### src/rtl/uart_rx_fifo_if.sv
// uart_rx_fifo_if: bundles the uart_rx-facing and CPU-facing signals of uart_rx_fifo
//   master: drives rx_valid/rx_data/cpu_read/set_config/threshold_in, observes status
//   slave : the FIFO side; drives rx_read/cpu_data/level/empty/full/overflow/irq/rts
interface uart_rx_fifo_if #(parameter int DEPTH = 8);
  localparam int LW = $clog2(DEPTH) + 1;
  logic          rx_valid;
  logic [7:0]    rx_data;
  logic          rx_read;
  logic          cpu_read;
  logic [7:0]    cpu_data;
  logic          set_config;
  logic [LW-1:0] threshold_in;
  logic [LW-1:0] level;
  logic          empty;
  logic          full;
  logic          overflow;
  logic          irq;
  logic          rts;
  modport master (
    output rx_valid, rx_data, cpu_read, set_config, threshold_in,
    input  rx_read, cpu_data, level, empty, full, overflow, irq, rts
  );
  modport slave (
    input  rx_valid, rx_data, cpu_read, set_config, threshold_in,
    output rx_read, cpu_data, level, empty, full, overflow, irq, rts
  );
endinterface

### src/rtl/uart_rx_fifo.sv
// uart_rx_fifo: show-ahead byte FIFO between a uart_rx and a CPU with level IRQ and RTS flow control
//   clk, rst : single clock, synchronous active-high reset
//   bus      : uart_rx_fifo_if.slave (rx handshake, CPU read port, config, status)
module uart_rx_fifo #(
  parameter int DEPTH = 8
) (
  input logic          clk,
  input logic          rst,
  uart_rx_fifo_if.slave bus
);
  localparam int AW = $clog2(DEPTH);
  localparam int LW = AW + 1;
  localparam logic [LW-1:0] DEPTH_L = LW'(DEPTH);
  localparam logic [LW-1:0] RTS_L   = LW'(DEPTH - 2);
  logic [7:0]    mem_q [DEPTH];
  logic [AW-1:0] wptr_q, rptr_q;
  logic [LW-1:0] level_q, level_d, thr_q, thr_d;
  logic          ovf_q, ovf_d, guard_q;
  logic          push, pop, accept, is_empty;
  always_comb begin
    // guard_q blocks the cycle after a pop strobe while uart_rx drops its valid
    push     = !rst && bus.rx_valid && !guard_q;
    pop      = !rst && bus.cpu_read && level_q != '0;
    accept   = push && (level_q != DEPTH_L || pop);
    level_d  = level_q + LW'(accept) - LW'(pop);
    // a rejected push beats a same-cycle clear
    ovf_d    = (push && !accept) ? 1'b1 : bus.set_config ? 1'b0 : ovf_q;
    thr_d    = !bus.set_config ? thr_q :
               bus.threshold_in == '0 ? LW'(1) :
               bus.threshold_in > DEPTH_L ? DEPTH_L : bus.threshold_in;
    is_empty = rst || level_q == '0;
  end
  always_ff @(posedge clk) begin
    if (rst) begin
      wptr_q  <= '0;
      rptr_q  <= '0;
      level_q <= '0;
      thr_q   <= LW'(1);
      ovf_q   <= 1'b0;
      guard_q <= 1'b0;
    end else begin
      if (accept) wptr_q <= wptr_q + 1'b1;
      if (pop) rptr_q <= rptr_q + 1'b1;
      level_q <= level_d;
      thr_q   <= thr_d;
      ovf_q   <= ovf_d;
      guard_q <= push;
    end
  end
  always_ff @(posedge clk) begin
    if (accept) mem_q[wptr_q] <= bus.rx_data;
  end
  // status outputs are forced to their reset values for the whole reset cycle
  assign bus.rx_read  = push;
  assign bus.cpu_data = is_empty ? 8'h00 : mem_q[rptr_q];
  assign bus.level    = rst ? '0 : level_q;
  assign bus.empty    = is_empty;
  assign bus.full     = !rst && level_q == DEPTH_L;
  assign bus.overflow = !rst && ovf_q;
  assign bus.irq      = !rst && (level_q >= thr_q || ovf_q);
  assign bus.rts      = !rst && level_q >= RTS_L;
endmodule

### src/flat_wrapper.sv
// flat-port wrapper written by rule: the top's interface ports become plain ports
module uart_rx_fifo_flat 
#(
  parameter int DEPTH = 8
)
  (clk, rst, bus_rx_valid, bus_rx_data, bus_cpu_read, bus_set_config, bus_threshold_in, bus_rx_read, bus_cpu_data, bus_level, bus_empty, bus_full, bus_overflow, bus_irq, bus_rts);
  uart_rx_fifo_if #(.DEPTH(DEPTH)) bus_i ();
  input logic clk;
  input logic rst;
  input wire logic [$bits(bus_i.rx_valid)-1:0] bus_rx_valid;
  input wire logic [$bits(bus_i.rx_data)-1:0] bus_rx_data;
  input wire logic [$bits(bus_i.cpu_read)-1:0] bus_cpu_read;
  input wire logic [$bits(bus_i.set_config)-1:0] bus_set_config;
  input wire logic [$bits(bus_i.threshold_in)-1:0] bus_threshold_in;
  output wire logic [$bits(bus_i.rx_read)-1:0] bus_rx_read;
  output wire logic [$bits(bus_i.cpu_data)-1:0] bus_cpu_data;
  output wire logic [$bits(bus_i.level)-1:0] bus_level;
  output wire logic [$bits(bus_i.empty)-1:0] bus_empty;
  output wire logic [$bits(bus_i.full)-1:0] bus_full;
  output wire logic [$bits(bus_i.overflow)-1:0] bus_overflow;
  output wire logic [$bits(bus_i.irq)-1:0] bus_irq;
  output wire logic [$bits(bus_i.rts)-1:0] bus_rts;
  assign bus_i.rx_valid = bus_rx_valid;
  assign bus_i.rx_data = bus_rx_data;
  assign bus_i.cpu_read = bus_cpu_read;
  assign bus_i.set_config = bus_set_config;
  assign bus_i.threshold_in = bus_threshold_in;
  assign bus_rx_read = bus_i.rx_read;
  assign bus_cpu_data = bus_i.cpu_data;
  assign bus_level = bus_i.level;
  assign bus_empty = bus_i.empty;
  assign bus_full = bus_i.full;
  assign bus_overflow = bus_i.overflow;
  assign bus_irq = bus_i.irq;
  assign bus_rts = bus_i.rts;
  uart_rx_fifo #(.DEPTH(DEPTH)) u_core (.clk(clk), .rst(rst), .bus(bus_i));
endmodule
### config.mk
export PLATFORM = asap7
export DESIGN_NAME = uart_rx_fifo_flat
export DESIGN_NICKNAME = d
export VERILOG_FILES = /design/src/rtl/uart_rx_fifo_if.sv /design/src/rtl/uart_rx_fifo.sv /design/src/flat_wrapper.sv
export SDC_FILE = /design/constraint.sdc
export NUM_CORES = 1
export LEC_CHECK = 0
export BUFFER_PORTS_ARGS = -buffer_cell BUFx3_ASAP7_75t_R
export CAP_MARGIN = 20
export CORE_MARGIN = 0.5
export CORE_UTILIZATION = 65
export CORNER = BC
export DETAILED_ROUTE_END_ITERATION = 8
export PLACE_DENSITY = 0.95
export SKIP_CTS_REPAIR_TIMING = 1
export SLEW_MARGIN = 20
export SYNTH_ARGS = -nofsm -noshare
export SYNTH_HDL_FRONTEND = slang
export SYNTH_SLANG_ARGS = --single-unit
### constraint.sdc
# times in ps, capacitances in fF
create_clock -name clk -period 670 [get_ports clk]
set_input_delay 134 -clock clk [delete_from_list [all_inputs] [get_ports clk]]
set_output_delay 134 -clock clk [all_outputs]
set_load 5 [all_outputs]
==> results of run 1 <==
[critical path, cell delays in order, from the launching register on]
cell	delay [ps]
DFFHQNx2_ASAP7_75t_R	118
OA211x2_ASAP7_75t_R	54
OR3x1_ASAP7_75t_R	22
AND3x1_ASAP7_75t_R	14
BUFx3_ASAP7_75t_R	17
[layer usage]
| metal | part of all wire, % | vias to the layer above | track usage (%) | wire length, µm |
|---|---|---|---|---|
| M7 | 0 | - | 0 | 0 |
| M6 | 0 | 0 | 0 | 0 |
| M5 | 2.4 | 0 | 2.79 | 24 |
| M4 | 10 | 47 | 3.20 | 102 |
| M3 | 50 | 224 | 22.7 | 499 |
| M2 | 37 | 2129 | 26.3 | 375 |
| M1 | - | 1547 | - | - |
[synthesized netlist by cell type, types with 5 or more instances]
library cell / number / share of area [%]
DFFHQNx1_ASAP7_75t_R: 83 / 40
NAND2x1_ASAP7_75t_R: 79 / 11
INVx1_ASAP7_75t_R: 50 / 3.6
OA211x2_ASAP7_75t_R: 34 / 6.6
OA21x2_ASAP7_75t_R: 33 / 5.6
NOR2x1_ASAP7_75t_R: 26 / 3.8
AO21x1_ASAP7_75t_R: 24 / 3.5
BUFx2_ASAP7_75t_R: 20 / 2.4
OR3x1_ASAP7_75t_R: 19 / 2.8
AND2x2_ASAP7_75t_R: 14 / 2.0
AND3x1_ASAP7_75t_R: 13 / 1.9
OAI21x1_ASAP7_75t_R: 11 / 2.1
BUFx6f_ASAP7_75t_R: 10 / 2.4
BUFx3_ASAP7_75t_R: 5 / 0.73
OR4x1_ASAP7_75t_R: 5 / 0.85
[path summary, 6_finish.rpt]
kind / endpoint / startpoint / slack, ps
hold reg to reg: u_core.mem_q[6][7] / u_core.mem_q[6][7] / 38
hold / removal: u_core.mem_q[6][7] / u_core.mem_q[6][7] / 38
setup / recovery: bus_cpu_data[5] / flip-flop / 246
setup reg to reg: u_core.mem_q[7][1] / u_core.level_q[0] / 422
[power by group]
| group | switching, µW | total, µW | leakage (µW) | internal [µW] |
|---|---|---|---|---|
| clock network | 69.4 | 127 | 0.00145 | 57.4 |
| logic | 81.1 | 184 | 0.0282 | 103 |
| registers | 38.4 | 278 | 0.0119 | 239 |
[through the flow]
stage | worst slack (ps) | hold WS [ps]
2_1_floorplan | 315 | 35.3
3_3_place_gp | 304 | 36.0
3_5_place_dp | 302 | 36.5
4_1_cts | 251 | 37.5
5_1_grt | 233 | 39.0
6_report | 246 | 37.7
[sequential cells by signal, indices dropped and copies added, names as in the netlist, named ones only]
register	flops
u_core.level_q	4
u_core.guard_q	1
u_core.ovf_q	1
u_core.rptr_q	3
u_core.mem_q	64
u_core.wptr_q	3
u_core.thr_q	4
[layout make-up]
cell class                 instances  area share, %
tap                               70           3.24
clock inverter                     3          0.486
multi-input combinational        291           46.9
sequential                        83           38.4
inverter                          53           3.84
timing repair buffer              34           4.72
clock buffer                      13           2.41
[kinds of logic after synthesis]
logic type,synth area share (%)
flip-flops,40.2
AO/OA/AOI/OAI,20.5
AND/OR/NAND/NOR,26.4
XOR/XNOR,1.33
adder cells (fa/ha/maj),0.775
buffers and inverters,10.8
==> flow_summary.yaml, run 1 <==
logic_synthesis:
  ys_ff_latch: 83
  nets_in_the_synthesized_netlist: 483
  synthesis.instances: 465
  synth_cell_type_count: 39
  synthesis.area_um2: 60.2
  synthesis.yosys.warnings: 1
  synth_sequential_area_ratio_pct: 40.2
  yosys_most_used_dff: "DFFHQNx1_ASAP7_75t_R"
  asyncSetResetFlopFracSynth_pct: 0
  syn_avg_cell_area_um2: 0.129
worst_hold_path:
  hold-path-cell-count: 1
  min_path_type: "reg -> reg"
power:
  vdd.ir_drop.worst_uv: 3840
  fin_total_pwr_uw: 589
  standby_leakage_power_uw: 0.0415
  power.density_nw_per_um2: 9340
floorplan:
  floorplan.core_area_um2: 90.3
  floorplan.initialDensity_pct: 66.7
  die_h_um: 10.6
  die_area_um2: 113
  die_x_um: 10.6
  rows: 35
  i_o_pins: 35
clocking:
  clk_root_buffer_cell: "BUFx2_ASAP7_75t_R"
  cts_num_sinks: 83
  clk_path_buf_depth: 2
  clk_transition_reported_paths_ps: 31
  cts-buffers-inserted: 9
  cts_htree_levels: 3
  worstSkewPairLatency_ps: 49
  cts_tree: "built"
sta:
  rsz_0062_raised_after_global_routing: "no"
  slew_violations: 0
  fin_tns_setup_ps: 0
  fin_crit_ps: 424
  slew-limit-headroom_pct: 35.0
  finClkSkew_ps: 4.95
  finalSetupViolations: 0
  post-route-period-util_pct: 63.3
  hold_viol_final: 0
  max_slew.worst_pin.slew_ps: 208
  max_freq_mhz: 2360
placed_design:
  finalWeightedCongestion: 0.537
  hpwlAfterDp_um: 669
  port-buffer-count: 34
  post_dp_cell_area_um2: 61.2
  place.detailed.instances: 531
setup_path:
  reg2reg_depth: 5
  timing.setup.critical_path_class: "reg -> out"
  critPathArrivalTime_ps: 290
  cp-end-kind: "output port"
  cp.required_ps: 536
  crit_path_max_fanout: 64
  start_kind: "flip-flop"
finish:
  final_standard_cell_count_with_taps_included_and_fillers_excluded: 547
  nets: 490
  most-common-layout-cells: "DFFHQNx1_ASAP7_75t_R, NAND2x1_ASAP7_75t_R, INVx1_ASAP7_75t_R"
  layout.area.seq_um2: 24.2
  n_fill_cell: 433
  commonest_non_fill_non_tap_cell_in_the_layout: "DFFHQNx1_ASAP7_75t_R"
  syn2layout_area_growth_pct: 4.65
  post_route_cells_drive_above_1_share_pct: 32.5
  layout.cell_area.non_filler_um2: 63.0
  n_antenna_cell: 0
  utilization_after_layout_pct: 69.8
  combined_area_of_the_multi_input_logic_cells_um2: 29.5
routing:
  drc: 0
  routedWlPerCell_um: 1.83
  vias_per_cell: 7.22
  vias: 3947
  initialDrtViolationCount: 93
  wirelength_um: 1000
  firstDrtPassIters: 4
  ant_nets: 0
grt:
  globalRouteTotalUtil_pct: 11.3
  grt_pass1_vias: 3491
  pin_count_of_the_biggest_net_entering_global_routing: 65
  grt_pass1_wl_um: 1600
  grt_ovf: 0
status:
  status: "complete, no violations"
flow_run:
  maxCapViolCount: 0
Power figures use the tool's default switching activity.
==> inputs of run 2 (changes only) <==
CORE_UTILIZATION = 60   (was 65)
PLACE_DENSITY = 0.89   (was 0.95)
clock period = 440 ps   (was 670 ps; I/O delays follow)
==> run 2 against run 1 <==
Total power grew 52%. Flip-flop and latch count unchanged. Combinational power grew 60%. Largest cell class unchanged. Largest power group unchanged.
==> flow_summary.yaml, run 2 (synthesized netlist as in run 1, its figures left out) <==
routing:
  wirelength_um: 988
  firstDrtPassIters: 4
  routedWlPerCell_um: 1.79
  initialDrtViolationCount: 94
  m3WireLength_um: 497
  drc: 0
  m4RoutedLength_um: 89
  drt-m2-wl_um: 379
  ant_nets: 0
  vias: 3873
  vias_per_cell: 7.03
sta:
  post-route-period-util_pct: 81.6
  max_freq_mhz: 2790
  slew-limit-headroom_pct: 49.8
  hold_viol_final: 0
  timing.hold.ws_ps: 37.3
  finalSetupViolations: 0
  finClkSkew_ps: 4.47
  fin_crit_ps: 359
  max_slew.worst_pin.slew_ps: 160
  rsz_0062_raised_after_global_routing: "no"
  slew_violations: 0
  fin_tns_setup_ps: 0
power:
  clock_power_share_pct: 21.7
  fin_total_pwr_uw: 897
  power.density_nw_per_um2: 14200
  p_sw_share_pct: 31.3
  power.net_switching_uw: 281
  pwr-share-seq_pct: 45.5
  vdd.ir_drop.worst_uv: 4770
  pwr-share-comb_pct: 32.8
  power.internal_uw: 616
  standby_leakage_power_uw: 0.0418
finish:
  post_route_cells_drive_above_1_share_pct: 32.8
  regMostFlops: "u_core.mem_q"
  final_standard_cell_count_with_taps_included_and_fillers_excluded: 551
  biggestRegsByFlops: "u_core.mem_q x64, u_core.level_q x4, u_core.thr_q x4"
  utilization_after_layout_pct: 65.5
  n_antenna_cell: 0
  commonest_non_fill_non_tap_cell_in_the_layout: "DFFHQNx1_ASAP7_75t_R"
  nets: 492
  n_fill_cell: 504
  largest_reg_flops: 64
  syn2layout_area_growth_pct: 5.11
  most-common-layout-cells: "DFFHQNx1_ASAP7_75t_R, NAND2x1_ASAP7_75t_R, INVx1_ASAP7_75t_R"
setup_path:
  r2r_slack_ps: 195
  start_kind: "flip-flop"
  worst_r2r_startpoint: "u_core.level_q[0]"
  critical_path.reg2reg.endpoint: "u_core.mem_q[5][3]"
  critPathArrivalTime_ps: 271
  cp-end-kind: "output port"
  crit_path_max_fanout: 64
  reg2reg_depth: 5
  cp.required_ps: 352
  timing.setup.critical_path_class: "reg -> out"
worst_hold_path:
  hold-path-cell-count: 1
  min_path_type: "reg -> reg"
  worst_hold_endpoint: "u_core.mem_q[6][5]"
  hp-start: "u_core.mem_q[6][5]"
floorplan:
  die_h_um: 11.0
  floorplan.initialDensity_pct: 62.3
  floorplan.core_area_um2: 96.6
  i_o_pins: 35
  die_area_um2: 121
  rows: 36
  die_x_um: 11.0
clocking:
  clk_root_buffer_cell: "BUFx2_ASAP7_75t_R"
  clk_path_buf_depth: 2
  cts_num_sinks: 83
  clk_transition_reported_paths_ps: 32
  worstSkewPairLatency_ps: 48
  cts_tree: "built"
  cts-buffers-inserted: 9
  cts_htree_levels: 3
placed_design:
  hpwlAfterDp_um: 678
  finalWeightedCongestion: 0.548
  port-buffer-count: 34
  place.detailed.instances: 535
grt:
  grt_ovf: 0
  globalRouteTotalUtil_pct: 10.6
  grt_pass1_wl_um: 1650
  pin_count_of_the_biggest_net_entering_global_routing: 65
  grt_pass1_vias: 3622
flow_run:
  maxCapViolCount: 0
status:
  status: "complete, no violations"
## run 2: per-stage QoR
step                      cell area, µm²  setup slack [ps]
after CTS                           63.3              92.6
after global routing                63.3              77.6
after detailed placement            61.4               126
after global placement              61.4               131
after floorplan                     60.2               177
final                               63.3              81.0
## run 2: layout make-up
class                      instances  area, µm²  share of cell area, %
multi-input combinational        291       29.5                   46.7
sequential                        83       24.2                   38.3
timing repair buffer              36       3.15                   4.98
inverter                          53       2.42                   3.82
tap                               72       2.10                   3.32
clock buffer                      15       1.75                   2.76
clock inverter                     1      0.117                  0.184
## run 2: power by group through the flow
stage | Combinational, µW | Clock (µW) | Sequential, µW
6_report | 294 | 194 | 408
5_1_grt | 307 | 203 | 412
4_1_cts | 295 | 195 | 408
3_5_place_dp | 293 | 0 | 420
3_3_place_gp | 289 | 0 | 419
2_1_floorplan | 270 | 0 | 409
## run 2: worst max-delay path by stage
stage	from	endpoint	slack [ps]	depth (start not counted)
after CTS	flip-flop	bus_cpu_data[6]	93	6
final	flip-flop	bus_cpu_data[5]	81	5
after global placement	rst	u_core.level_q[2]	131	9
after detailed placement	rst	u_core.level_q[2]	126	9
after floorplan	rst	bus_full	177	3
after global routing	flip-flop	bus_cpu_data[5]	78	6
## run 2: per-layer routing
| layer | global-route usage, % | vias up | share of wire, % |
|---|---|---|---|
| M7 | 0 | - | 0 |
| M6 | 0 | 0 | 0 |
| M5 | 3.44 | 0 | 2.0 |
| M4 | 2.27 | 28 | 9.0 |
| M3 | 20.7 | 218 | 50 |
| M2 | 25.2 | 2076 | 38 |
| M1 | - | 1551 | - |
## run 2: worst max-delay path, stage by stage (launching register included)
cell	delay (ps)
DFFHQNx2_ASAP7_75t_R	45
BUFx3_ASAP7_75t_R	48
OA211x2_ASAP7_75t_R	49
OR3x1_ASAP7_75t_R	21
AND3x1_ASAP7_75t_R	13
BUFx3_ASAP7_75t_R	17
==> inputs of run 3 (changes only) <==
CORE_UTILIZATION = 54   (was 60)
PLACE_DENSITY = 0.85   (was 0.89)
clock period = 291 ps   (was 440 ps; I/O delays follow)
==> run 3 against run 2 <==
Non-clock buffer count rose by 9. Sequential share of layout area decreased by 0.71 points. Cell count is 2.4% higher. Clock skew decreased by 0.095 ps. Count of clock-buffer cells in the layout shrank 4. Die area is 10% higher. Routed wire length decreased by 2.2%. Register-to-register slack got worse by 130 ps. Total power grew 52%. Worst setup slack got worse by 73 ps. Highest routed layer unchanged.
==> flow_summary.yaml, run 3 (synthesized netlist as in run 1, its figures left out) <==
worst_hold_path:
  min_path_type: "in -> reg"
  worst_hold_endpoint: "u_core.thr_q[3]"
  hp-start: "bus_threshold_in[3]"
  hold-path-cell-count: 3
finish:
  biggestRegsByFlops: "u_core.mem_q x64, u_core.level_q x4, u_core.thr_q x4"
  post_route_cells_drive_above_1_share_pct: 35.2
  layout.cell_area.non_filler_um2: 64.6
  n_antenna_cell: 0
  final_standard_cell_count_with_taps_included_and_fillers_excluded: 564
  nets: 501
  syn2layout_area_growth_pct: 7.29
  regMostFlops: "u_core.mem_q"
  largest_reg_flops: 64
  most-common-layout-cells: "NAND2x1_ASAP7_75t_R, DFFHQNx1_ASAP7_75t_R, INVx1_ASAP7_75t_R"
routing:
  m4RoutedLength_um: 76
  firstDrtPassIters: 4
  drc: 0
  m3WireLength_um: 456
  vias: 3885
  initialDrtViolationCount: 68
  ant_nets: 0
  drt-m2-wl_um: 396
  vias_per_cell: 6.89
  wirelength_um: 966
  routedWlPerCell_um: 1.71
power:
  p_sw_share_pct: 32.9
  vdd.ir_drop.worst_uv: 7590
  clock_power_share_pct: 20.5
  pwr-share-seq_pct: 45.2
  power.density_nw_per_um2: 21100
  power.internal_uw: 914
  power.net_switching_uw: 447
  standby_leakage_power_uw: 0.0434
  pwr-share-comb_pct: 34.3
placed_design:
  port-buffer-count: 34
  post_dp_cell_area_um2: 62.2
  finalWeightedCongestion: 0.581
  hpwlAfterDp_um: 668
  place.detailed.instances: 545
sta:
  rsz_0062_raised_after_global_routing: "no"
  post-route-period-util_pct: 97.1
  finalSetupViolations: 0
  hold_viol_final: 0
  fin_crit_ps: 283
  max_freq_mhz: 3540
  slew_violations: 0
  max_slew.worst_pin.slew_ps: 105
  slew-limit-headroom_pct: 67.3
  finClkSkew_ps: 4.38
grt:
  globalRouteTotalUtil_pct: 8.90
  grt_ovf: 0
  pin_count_of_the_biggest_net_entering_global_routing: 27
  grt_pass1_vias: 3582
  grt_pass1_wl_um: 1570
floorplan:
  i_o_pins: 35
  rows: 38
  die_h_um: 11.6
  floorplan.initialDensity_pct: 56.0
  floorplan.core_area_um2: 107
  die_x_um: 11.6
  die_area_um2: 134
setup_path:
  start_kind: "flip-flop"
  critical_path.reg2reg.endpoint: "u_core.level_q[2]"
  crit_path_max_fanout: 26
  r2r_slack_ps: 61
  crit_path_max_incr_delay_ps: 53
  cp.required_ps: 233
  critPathArrivalTime_ps: 224
  worstPathCellList: "BUFx6f, NAND2x1, OA211x2, OR3x1, AND3x1, BUFx3"
  worst_r2r_startpoint: "u_core.level_q[3]"
  cp-end-kind: "output port"
  reg2reg_depth: 8
  critPathSlowestCell: "DFFHQNx2_ASAP7_75t_R"
  timing.setup.critical_path_class: "reg -> out"
clocking:
  cts_tree: "built"
  cts_num_sinks: 83
  cts-buffers-inserted: 9
  cts_htree_levels: 3
  clk_root_buffer_cell: "BUFx2_ASAP7_75t_R"
  clk_path_buf_depth: 2
  clk_transition_reported_paths_ps: 31
  worstSkewPairLatency_ps: 49
status:
  status: "complete, no violations"
flow_run:
  maxCapViolCount: 0
[run 3: changes by cell type in the layout (fill, tap and decap cells not counted), moves of 2 or more]
cell,before,now
BUFx3_ASAP7_75t_R,36,42
BUFx4f_ASAP7_75t_R,3,1
BUFx6f_ASAP7_75t_R,0,3
DFFHQNx1_ASAP7_75t_R,82,79
DFFHQNx2_ASAP7_75t_R,1,4
INVx3_ASAP7_75t_R,1,3
NOR2x1_ASAP7_75t_R,26,24
NOR2x2_ASAP7_75t_R,0,2
[run 3: power groups by stage]
stage / combinational [µW] / sequential (µW) / clock, µW
2_1_floorplan: 408 / 618 / 0
3_3_place_gp: 445 / 634 / 0
3_5_place_dp: 450 / 634 / 0
4_1_cts: 452 / 617 / 279
5_1_grt: 484 / 619 / 293
6_report: 467 / 615 / 279
[run 3: worst max path at each step]
stage,start,endpoint,slack (ps),cells after the start
after floorplan,rst,u_core.level_q[2],61,8
after CTS,u_core.level_q[2],bus_cpu_data[1],-13,5
after global placement,rst,u_core.mem_q[0][3],20,7
after global routing,flip-flop,bus_cpu_data[5],2,6
after detailed placement,rst,u_core.mem_q[0][7],14,7
final,flip-flop,bus_cpu_data[5],8,6
[run 3: per-layer routing]
metal  GRT usage (%)  part of all wire [%]
M6                 0                     0
M7                 0                     0
M2              21.6                    41
M4              2.17                   7.9
M5              3.23                   3.8
M3              16.9                    47
[run 3: worst max-delay path: cells and delay by family (launching register included)]
family,cells,cell delay (ps)
flip-flops,1,53
AND/OR/NAND/NOR,3,46
buffers and inverters,2,40
AO/OA/AOI/OAI,1,28
[run 3: cell type report]
cell class,count,area [µm²]
fill,527,42.9
multi-input combinational,291,29.7
sequential,83,24.3
timing repair buffer,45,4.11
inverter,53,2.43
tap,76,2.22
clock buffer,11,1.21
clock inverter,5,0.714
[run 3: metrics by stage]
| stage | setup TNS, ps | total power (µW) | setup WS, ps | util, % | hold slack [ps] |
|---|---|---|---|---|---|
| global placement | 0 | 1080 | 20.2 | 57.9 | 36.0 |
| detailed placement | 0 | 1080 | 14.2 | 57.9 | 36.3 |
| CTS | -93.4 | 1350 | -13.5 | 59.7 | 21.9 |
| floorplan | 0 | 1030 | 60.7 | - | 35.3 |
| finish | 0 | 1360 | 8.35 | 60.1 | 23.1 |
| global route | 0 | 1400 | 2.47 | 60.1 | 21.9 |
